### src/rtl/step_dir_monitor.sv
// Receive-side step/dir decoder: synchronizes the step/dir pair, tracks signed
// position, measures step period and flags direction-setup / pulse-width violations.
module step_dir_monitor #(
  parameter int DIR_SETUP    = 255,
  parameter int MIN_HIGH     = 2,
  parameter int IDLE_TIMEOUT = 50000
) (
  input  logic        CLK,
  input  logic        reset,
  input  logic        step_in,
  input  logic        dir_in,
  input  logic        pos_load,
  input  logic [18:0] pos_value,
  input  logic        clr_err,
  output logic [18:0] position,
  output logic [15:0] period,
  output logic        period_valid,
  output logic        moving,
  output logic        dir_err,
  output logic        width_err
);

  localparam logic [7:0]  DIR_SETUP_C = 8'(DIR_SETUP);
  localparam logic [7:0]  MIN_HIGH_C  = 8'(MIN_HIGH);
  localparam logic [15:0] IDLE_C      = 16'(IDLE_TIMEOUT);

  typedef enum logic {IDLE = 1'b0, ACTIVE = 1'b1} state_t;

  state_t      state_q, state_d;
  logic        step_s1_q, step_s1_d, step_s2_q, step_s2_d, step_dly_q, step_dly_d;
  logic        dir_s1_q, dir_s1_d, dir_s2_q, dir_s2_d, dir_dly_q, dir_dly_d;
  logic [18:0] position_q, position_d;
  logic [15:0] period_q, period_d;
  logic        period_valid_q, period_valid_d;
  logic [15:0] per_cnt_q, per_cnt_d;
  logic [15:0] idle_cnt_q, idle_cnt_d;
  logic [7:0]  dir_cnt_q, dir_cnt_d;
  logic [7:0]  high_cnt_q, high_cnt_d;
  logic        dir_err_q, dir_err_d;
  logic        width_err_q, width_err_d;

  logic        rise, fall, dir_chg, dir_set, width_set;
  logic [7:0]  setup_cnt;

  always_comb begin
    step_s1_d      = step_in;
    step_s2_d      = step_s1_q;
    step_dly_d     = step_s2_q;
    dir_s1_d       = dir_in;
    dir_s2_d       = dir_s1_q;
    dir_dly_d      = dir_s2_q;
    state_d        = state_q;
    position_d     = position_q;
    period_d       = period_q;
    period_valid_d = 1'b0;
    idle_cnt_d     = idle_cnt_q;

    rise    = step_s2_q & ~step_dly_q;
    fall    = ~step_s2_q & step_dly_q;
    dir_chg = dir_s2_q ^ dir_dly_q;

    per_cnt_d = rise ? 16'd1 : ((per_cnt_q == 16'hFFFF) ? per_cnt_q : per_cnt_q + 16'd1);

    dir_cnt_d = dir_chg ? 8'd0 : ((dir_cnt_q == 8'hFF) ? dir_cnt_q : dir_cnt_q + 8'd1);
    // A dir change landing on the same cycle as the rise counts as zero setup time.
    setup_cnt = dir_chg ? 8'd0 : dir_cnt_q;
    dir_set   = rise && (setup_cnt < DIR_SETUP_C);

    if (rise)
      high_cnt_d = 8'd1;
    else if (step_s2_q && high_cnt_q != 8'hFF)
      high_cnt_d = high_cnt_q + 8'd1;
    else
      high_cnt_d = high_cnt_q;
    width_set = fall && (high_cnt_q < MIN_HIGH_C);

    if (pos_load)
      position_d = pos_value;
    else if (rise)
      position_d = dir_s2_q ? position_q + 19'd1 : position_q - 19'd1;

    dir_err_d   = dir_set   ? 1'b1 : (clr_err ? 1'b0 : dir_err_q);
    width_err_d = width_set ? 1'b1 : (clr_err ? 1'b0 : width_err_q);

    case (state_q)
      IDLE: begin
        idle_cnt_d = 16'd0;
        if (rise) state_d = ACTIVE;
      end
      default: begin
        if (rise) begin
          idle_cnt_d     = 16'd0;
          period_d       = per_cnt_q;
          period_valid_d = 1'b1;
        end else begin
          idle_cnt_d = idle_cnt_q + 16'd1;
          if (idle_cnt_d == IDLE_C) state_d = IDLE;
        end
      end
    endcase
  end

  always_ff @(posedge CLK or negedge reset) begin
    if (!reset) begin
      state_q        <= IDLE;
      step_s1_q      <= 1'b0;
      step_s2_q      <= 1'b0;
      step_dly_q     <= 1'b0;
      dir_s1_q       <= 1'b0;
      dir_s2_q       <= 1'b0;
      dir_dly_q      <= 1'b0;
      position_q     <= 19'd0;
      period_q       <= 16'd0;
      period_valid_q <= 1'b0;
      per_cnt_q      <= 16'd0;
      idle_cnt_q     <= 16'd0;
      dir_cnt_q      <= 8'hFF;
      high_cnt_q     <= 8'd0;
      dir_err_q      <= 1'b0;
      width_err_q    <= 1'b0;
    end else begin
      state_q        <= state_d;
      step_s1_q      <= step_s1_d;
      step_s2_q      <= step_s2_d;
      step_dly_q     <= step_dly_d;
      dir_s1_q       <= dir_s1_d;
      dir_s2_q       <= dir_s2_d;
      dir_dly_q      <= dir_dly_d;
      position_q     <= position_d;
      period_q       <= period_d;
      period_valid_q <= period_valid_d;
      per_cnt_q      <= per_cnt_d;
      idle_cnt_q     <= idle_cnt_d;
      dir_cnt_q      <= dir_cnt_d;
      high_cnt_q     <= high_cnt_d;
      dir_err_q      <= dir_err_d;
      width_err_q    <= width_err_d;
    end
  end

  assign position     = position_q;
  assign period       = period_q;
  assign period_valid = period_valid_q;
  assign moving       = (state_q == ACTIVE);
  assign dir_err      = dir_err_q;
  assign width_err    = width_err_q;

endmodule

### config.mk
export PLATFORM = ihp-sg13g2
export DESIGN_NAME = step_dir_monitor
export DESIGN_NICKNAME = d
export VERILOG_FILES = /design/src/rtl/step_dir_monitor.sv
export SDC_FILE = /design/constraint.sdc
export NUM_CORES = 1
export LEC_CHECK = 0
export ABC_AREA = 1
export BUFFER_PORTS_ARGS = -buffer_cell sg13g2_buf_2
export CAP_MARGIN = 0
export CORE_UTILIZATION = 58
export CTS_BUF_LIST = sg13g2_buf_4 sg13g2_buf_8 sg13g2_buf_16
export DETAILED_ROUTE_END_ITERATION = 10
export PLACE_DENSITY = 0.84
export SYNTH_ARGS = -nofsm -noshare
export SYNTH_HDL_FRONTEND = slang
export SYNTH_SLANG_ARGS = --single-unit
### constraint.sdc
create_clock -name CLK -period 2.1 [get_ports CLK]
set_input_delay 0.21 -clock CLK [delete_from_list [all_inputs] [get_ports CLK]]
set_output_delay 0.21 -clock CLK [all_outputs]
set_load 0.1 [all_outputs]
==> results of run 1 <==
-- state kept, by name, summed over array words and instances, names as in the netlist --
name and count:
dir_cnt_q 8, dir_dly_d 1, dir_dly_q 1, dir_err 1, dir_s1_q 1, high_cnt_q 8
idle_cnt_q 16, moving 1, per_cnt_q 16, period 16, period_valid 1, position 19
step_dly_d 1, step_dly_q 1, step_s1_q 1, width_err 1
-- worst register-to-register path: stages (launching register included) --
cell and delay [ns]:
dfrbpq_1 0.21, nand2_2 0.07, inv_4 0.04, nand2_2 0.06
inv_4 0.04, nand2_2 0.05, nor2b_2 0.08, nand2_2 0.07
nor2_2 0.11, inv_2 0.04, nor2_2 0.06, and2_2 0.12
nand2_2 0.06, inv_4 0.04, nand2_2 0.05, nor2b_2 0.10
nand2_2 0.08, nor2_2 0.09, nand2_2 0.06, xor2_1 0.12
inv_2 0.04, nand4_1 0.08, a21o_1 0.12
-- path summary, 6_finish.rpt --
path | from | end | slack, ns | cells after the start
min reg2reg | dir_s1_q | dir_dly_d | 0.19 | 0
max in group asynchronous | reset | high_cnt_q[2] | 1.11 | 5
min | pos_load | position[18] | 0.05 | 3
max reg2reg | idle_cnt_q[0] | moving | 0.20 | 22
max | idle_cnt_q[0] | moving | 0.20 | 22
min in group asynchronous | reset | moving | 0.36 | 2
-- final cells by class --
type	count	area [µm²]
Sequential cell	93	4560
Fill cell	569	3820
Multi-Input combinational cell	332	3280
Timing Repair Buffer	124	1230
Clock buffer	17	740
Inverter	58	348
Clock inverter	3	16.3
-- repair_timing --
action                                 CTS  global route
setup buffers                            0             1
hold buffers                            23             0
endpoints found under the hold margin   27             0
setup endpoints to repair                0            12
resized for setup                        0             6
-- cells by family (layout without fill, tap and decap cells) --
logic type | Yosys count | count (layout) | share of synthesized area [%]
buffers and inverters | 73 | 202 | 5.99
AO/OA/AOI/OAI | 105 | 105 | 12.0
XOR/XNOR | 37 | 37 | 6.44
multiplexers | 8 | 8 | 1.74
flip-flops | 93 | 93 | 54.7
AND/OR/NAND/NOR | 182 | 182 | 19.2
-- power groups by stage --
stage	Combinational (mW)	Sequential, mW	Clock (mW)
after floorplan	0.283	2.89	0
final	0.736	2.63	1.69
after CTS	0.735	2.63	1.71
after global routing	0.789	2.64	1.77
after global placement	0.687	2.64	0
after detailed placement	0.703	2.65	0
-- cell usage in the layout (no fill, tap or decap), types with 2 or more instances in the layout --
cell type / synthesis / final
a22oi_1: 18 / 18
a21oi_1: 22 / 22
o21ai_1: 62 / 62
inv_2: 2 / 2
dfrbpq_2: 0 / 2
nor2b_2: 2 / 2
nor2_2: 13 / 14
buf_1: 12 / 36
buf_2: 2 / 64
buf_16: 1 / 16
dlygate4sd3_1: 0 / 23
nor3_1: 20 / 20
nand3_1: 15 / 15
buf_4: 0 / 2
xnor2_1: 24 / 24
inv_1: 52 / 55
inv_4: 3 / 3
nor4_1: 2 / 2
nand4_1: 4 / 4
nand2_2: 27 / 27
nor2_1: 47 / 46
dfrbpq_1: 93 / 91
nor2b_1: 9 / 9
nand2_1: 32 / 32
nand2b_1: 10 / 10
a21o_1: 2 / 2
xor2_1: 13 / 13
mux2_1: 8 / 8
-- metal layers --
metal	vias to the layer above	share of wire, %
Metal5	-	0.19
Metal2	1777	56
Metal3	117	39
Metal1	1964	-
Metal4	2	4.2
-- metrics by stage --
stage	cells	utilization [%]
2_1_floorplan	498	-
4_1_cts	626	72.5
6_report	627	72.7
3_5_place_dp	583	64.4
5_1_grt	627	72.7
3_3_place_gp	583	64.4
==> flow_summary_export.csv, run 1 <==
group,metric,value,unit
outcome,outcome,"finished with violations",
outcome,violations,"max-fanout violations",
clock_tree,tritoncts,"done",
setup_path,crit_chain,"nand2_2 > inv_4 > nand2_2 > inv_4 > nand2_2 > nor2b_2 > nand2_2 > nor2_2 > inv_2 > nor2_2 > and2_2 > nand2_2 > inv_4 > nand2_2 > nor2b_2 > nand2_2 > nor2_2 > nand2_2 > xor2_1 > inv_2 > nand4_1 > a21o_1",
pwr,p_comb_share,14.6,%
pwr,intPower,3.94,mW
pwr,finalPower,5.05,mW
setup_path,critPathBufInv,5,
timing,drv_slew,0,
grt,antenna_found_initial,0,
place,portBuffers,63,
finish,nets,651,
setup_path,end_kind,"register",
grt,metal4_usage,0.0572,%
floorplanning,design.core.area,0.0140,mm²
timing,slew_headroom,83.8,%
grt,track_usage,8.89,%
run,drv_cap,0,
yosys,netlist_area,0.00834,mm²
place,place_congestion,0.534,
drt,num_vias,3860,
setup_path,path_delay_family,"simple AND/OR/NAND/NOR gates",
grt,top_usage_layer,"Metal2",
yosys,yosys-top-cells-count,"dfrbpq_1 (93), o21ai_1 (62), inv_1 (52), nor2_1 (47), nand2_1 (32)",
clock_tree,root_buffer,"buf_4",
yosys,synthCells,498,
timing,worst_slew_pin_slew,0.406,ns
floorplanning,die_y,155,µm
timing,whs,0.0496,ns
yosys,yosysMostFrequentCell,"dfrbpq_1",
grt,grt_pass1_wl,24.7,mm
grt,grt_use_metal2,24.5,%
drt,wl_metal2,8.51,mm
grt,grt_overflow,0,
yosys,synth.area.top_cells,"dfrbpq_1 (55%), o21ai_1 (6.7%), xnor2_1 (4.2%)",
drt,firstDrtPassIters,4,
setup_path,cpMostUsedCell,"nand2_2",
floorplanning,io_pins,64,
yosys,synth_cell_types,28,
floorplanning,die_w,155,µm
drt,drc,0,
floorplanning,start_util,59.5,%
yosys,yosysSeqAreaShare,54.7,%
pwr,power.clock.fraction,33.4,%
finish,antennaDiodeCount,0,
timing,min_period,1.90,ns
timing,fmax,526,MHz
finish,final_area,0.0102,mm²
drt,wl_metal3,5.92,mm
yosys,syn_avg_cell_area,16.7,µm²
drt,via_per_inst,6.16,
setup_path,worstSetupStartpointType,"register",
drt,metal4_length,630,µm
setup_path,cp.required,2.45,ns
pwr,power_density,496,mW/mm²
pwr,p_seq_share,52.0,%
timing,setup_ws,0.198,ns
yosys,yosysTopAreaCell,"dfrbpq_1",
yosys,yosysTopAreaCellShare,54.7,%
timing,finalHoldViolCount,0,
drt,ant_nets,0,
grt,grt_pass1_vias,3916,
setup_path,cp.arrival,2.25,ns
pwr,switching_power,1.11,mW
clock_tree,cts_buffer_depth,2,
yosys,syn-num-nets,523,
timing,rsz0062_at_grt,"false",
setup_path,setup.worst_path.class,"reg -> reg",
yosys,ys_seq_elements,93,
floorplanning,dieArea,0.0240,mm²
clock_tree,insertion_delay,0.46,ns
grt,grt_max_degree,17,
clock_tree,clk_pin_slew,0.04,ns
floorplanning,std_cell_rows,31,
pwr,p_sw_share,22.1,%
drt,drt-initial-drc-count,282,
place,hpwl,10.9,mm
pwr,leakagePower,326,nW
timing,fin_skew,0.00895,ns
drt,wirelength,15.1,mm
clock_tree,cts_max_level,4,
timing,drv_fanout,1,
timing,setup_viol,0,
setup_path,slowest_stage,"dfrbpq_1",
hold_path,hp-class,"in -> reg",
finish,drive_gt1_share,21.5,%
drt,wire_per_inst,24.1,µm
floorplanning,tap_cells,0,
place,pre_cts_ws,0.151,ns
setup_path,path_max_fanout,3,
timing,tns,0,ns
finish,area_growth,22.1,%
timing,period_share,90.6,%
grt,grtUsagemetal3,12.4,%
yosys,synth_ff_type,"dfrbpq_1",
clock_tree,cts_sinks,93,
setup_path,slowest_delay,0.21,ns
clock_tree,numCtsBuffers,17,
yosys,synth_warnings,1,
pwr,peakVddDrop,4.71,mV
place,post_dp_cell_area,0.00902,mm²
Power figures use the tool's default switching activity.
==> inputs of run 2 (changes only) <==
--- a/config.mk
+++ b/config.mk
@@ -8,10 +8,10 @@
 export ABC_AREA = 1
 export BUFFER_PORTS_ARGS = -buffer_cell sg13g2_buf_2
 export CAP_MARGIN = 0
-export CORE_UTILIZATION = 58
+export CORE_UTILIZATION = 52
 export CTS_BUF_LIST = sg13g2_buf_4 sg13g2_buf_8 sg13g2_buf_16
 export DETAILED_ROUTE_END_ITERATION = 10
-export PLACE_DENSITY = 0.84
+export PLACE_DENSITY = 0.8
 export SYNTH_ARGS = -nofsm -noshare
 export SYNTH_HDL_FRONTEND = slang
 export SYNTH_SLANG_ARGS = --single-unit
==> constraint.sdc (replaced) <==
create_clock -name CLK -period 1.6 [get_ports CLK]
set_input_delay 0.16 -clock CLK [delete_from_list [all_inputs] [get_ports CLK]]
set_output_delay 0.16 -clock CLK [all_outputs]
set_load 0.1 [all_outputs]
==> run 2 against run 1 <==
  * The flow finishes with violations (max-fanout violations, negative setup slack)
  * Clock-buffer cell count did not move
  * Setup slack worse by 0.64 ns
  * Cell count is 26% higher
  * Sequential share of layout area fell by 5.3 points
  * Via count rose by 24%
  * Routed wire length rose by 32%
  * Flip-flop and latch count stayed put
  * Fmax down 6.8%
  * Clock power increased by 38%
  * Worst hold slack got worse by 0.011 ns
  * Utilization is 0.87 points higher
  * Critical path type unchanged
==> flow_summary_export.csv, run 2 (synthesis gave the netlist of run 1 again) <==
group,metric,value,unit
outcome,outcome,"finished with violations",
outcome,violations,"max-fanout violations, negative setup slack",
drt,ant_nets,0,
finish,area_growth,39.0,%
setup_path,r2r_start,"per_cnt_q[1]",
finish,fill_cells,631,
timing,rsz0062_at_grt,"true",
timing,setup_viol,25,
place,place_congestion,0.548,
pwr,finalPower,6.98,mW
drt,via_per_inst,6.04,
setup_path,cp-startpoint,"per_cnt_q[1]",
finish,largest_reg_flops,19,
setup_path,setup.worst_path.class,"reg -> reg",
clock_tree,root_buffer,"buf_4",
floorplanning,die_w,162,µm
clock_tree,tritoncts,"done",
timing,period_share,128,%
place,portBuffers,63,
timing,drv_slew,0,
setup_path,end_kind,"register",
finish,nets,803,
pwr,intPower,5.33,mW
finish,final_common_cell,"buf_1",
setup_path,worstSetupStartpointType,"register",
floorplanning,start_util,52.9,%
place,pre_cts_ws,-0.155,ns
floorplanning,die_y,162,µm
finish,area.sequential,0.00458,mm²
floorplanning,design.core.area,0.0157,mm²
drt,drc,0,
floorplanning,dieArea,0.0261,mm²
pwr,power_density,602,mW/mm²
clock_tree,insertion_delay,0.47,ns
timing,finalHoldViolCount,0,
timing,whs,0.0388,ns
drt,firstDrtPassIters,5,
timing,setup_ws,-0.440,ns
timing,worst_slew_pin_slew,0.337,ns
drt,num_vias,4769,
setup_path,cp.arrival,2.37,ns
grt,grt_pass1_vias,4528,
pwr,p_sw_share,23.6,%
timing,drv_fanout,1,
pwr,peakVddDrop,11.4,mV
finish,antennaDiodeCount,0,
floorplanning,std_cell_rows,33,
grt,track_usage,10.1,%
setup_path,path_max_fanout,4,
clock_tree,cts_max_level,4,
grt,grt_overflow,0,
clock_tree,clk_pin_slew,0.04,ns
grt,grt_pass1_wl,30.3,mm
timing,fmax,490,MHz
timing,slew_headroom,86.6,%
run,drv_cap,0,
pwr,power.clock.fraction,33.4,%
drt,drt-initial-drc-count,310,
pwr,leakagePower,365,nW
pwr,switching_power,1.65,mW
grt,grt_max_degree,17,
hold_path,hp-start,"pos_load",
place,hpwl,11.1,mm
floorplanning,io_pins,64,
finish,drive_gt1_share,24.2,%
pwr,p_comb_share,17.1,%
timing,fin_skew,0.00768,ns
pwr,p_seq_share,49.5,%
floorplanning,tap_cells,0,
hold_path,hp-class,"in -> reg",
clock_tree,numCtsBuffers,17,
drt,wirelength,19.9,mm
clock_tree,cts_buffer_depth,2,
drt,wire_per_inst,25.2,µm
clock_tree,cts_sinks,93,
timing,min_period,2.04,ns
setup_path,cp.required,1.93,ns
finish,multi_input_area,0.00337,mm²
finish,layout_common_cells,"buf_1 (162), buf_2 (83), dfrbpq_1 (82)",
grt,antenna_found_initial,0,
## run 2: changes by cell type in the layout (fill, tap and decap cells not counted), moves of 6 or more
cell / delta
dfrbpq_1: -9
inv_1: +6
dfrbpq_2: +9
nor2_2: +6
buf_2: +19
nand2_2: +8
buf_1: +126
nor2_1: -6
nand2_1: -8
## run 2: power groups by stage
stage / registers, mW / logic (mW) / clock network (mW)
5_1_grt: 3.47 / 1.28 / 2.45
6_report: 3.45 / 1.20 / 2.33
3_3_place_gp: 3.46 / 0.967 / 0
3_5_place_dp: 3.47 / 0.990 / 0
4_1_cts: 3.44 / 1.13 / 2.31
2_1_floorplan: 3.80 / 0.375 / 0
## run 2: final cells by class
type / count / area share, %
clock inverter: 14 / 0.658
multi-input combinational: 332 / 29.1
clock buffer: 17 / 6.39
inverter: 58 / 3.09
timing repair buffer: 276 / 21.3
sequential: 93 / 39.5
## run 2: timing repair
| action | in CTS | in global routing |
|---|---|---|
| resized for setup | 14 | 30 |
| setup buffers | 104 | 35 |
| pin swaps | 15 | 24 |
| hold endpoints to repair | 23 | 0 |
| cloned | 0 | 0 |
| hold buffers | 26 | 0 |
| setup endpoints to repair | 22 | 34 |
## run 2: final timing paths
kind                                     end  slack (ns)  cells after the start
worst min register to register    step_dly_d        0.20                      0
worst min-delay path            position[16]        0.04                      3
min in group asynchronous             moving        0.05                      2
worst max-delay path            per_cnt_q[1]       -0.44                     20
worst max register to register  per_cnt_q[1]       -0.44                     20
max in group asynchronous          period[7]        1.15                      4
## run 2: layer usage
metal	wire (µm)	vias up	GRT usage, %
Metal2	10600	2171	28.2
Metal5	8	-	0
Metal1	-	2295	-
Metal4	2180	2	1.06
Metal3	7130	301	13.0
## run 2: worst max-delay path: stages (launching register included)
cell      delay, ns
dfrbpq_2       0.20
nand2_2        0.08
nor2_2         0.10
nand2_2        0.08
nor2_2         0.08
nand2_2        0.08
nor2_2         0.11
nand2_2        0.08
nor2_2         0.09
nand2_2        0.08
nor2_2         0.09
nand2_2        0.07
nor2_2         0.08
nand2_2        0.08
nor2_2         0.09
inv_2          0.05
nor2_2         0.12
buf_1          0.11
nor2_2         0.05
buf_4          0.08
nor3_2         0.09
## run 2: stage by stage
step	TNS [ns]	cell area, µm²	std cells	utilization (%)
after floorplan	-0.538	8360	498	-
after global placement	-0.0982	9500	640	60.3
after detailed placement	-0.927	9500	640	60.3
after CTS	-2.07	11500	792	72.9
after global routing	-10.14	11600	790	73.6
final	-6.91	11600	790	73.6
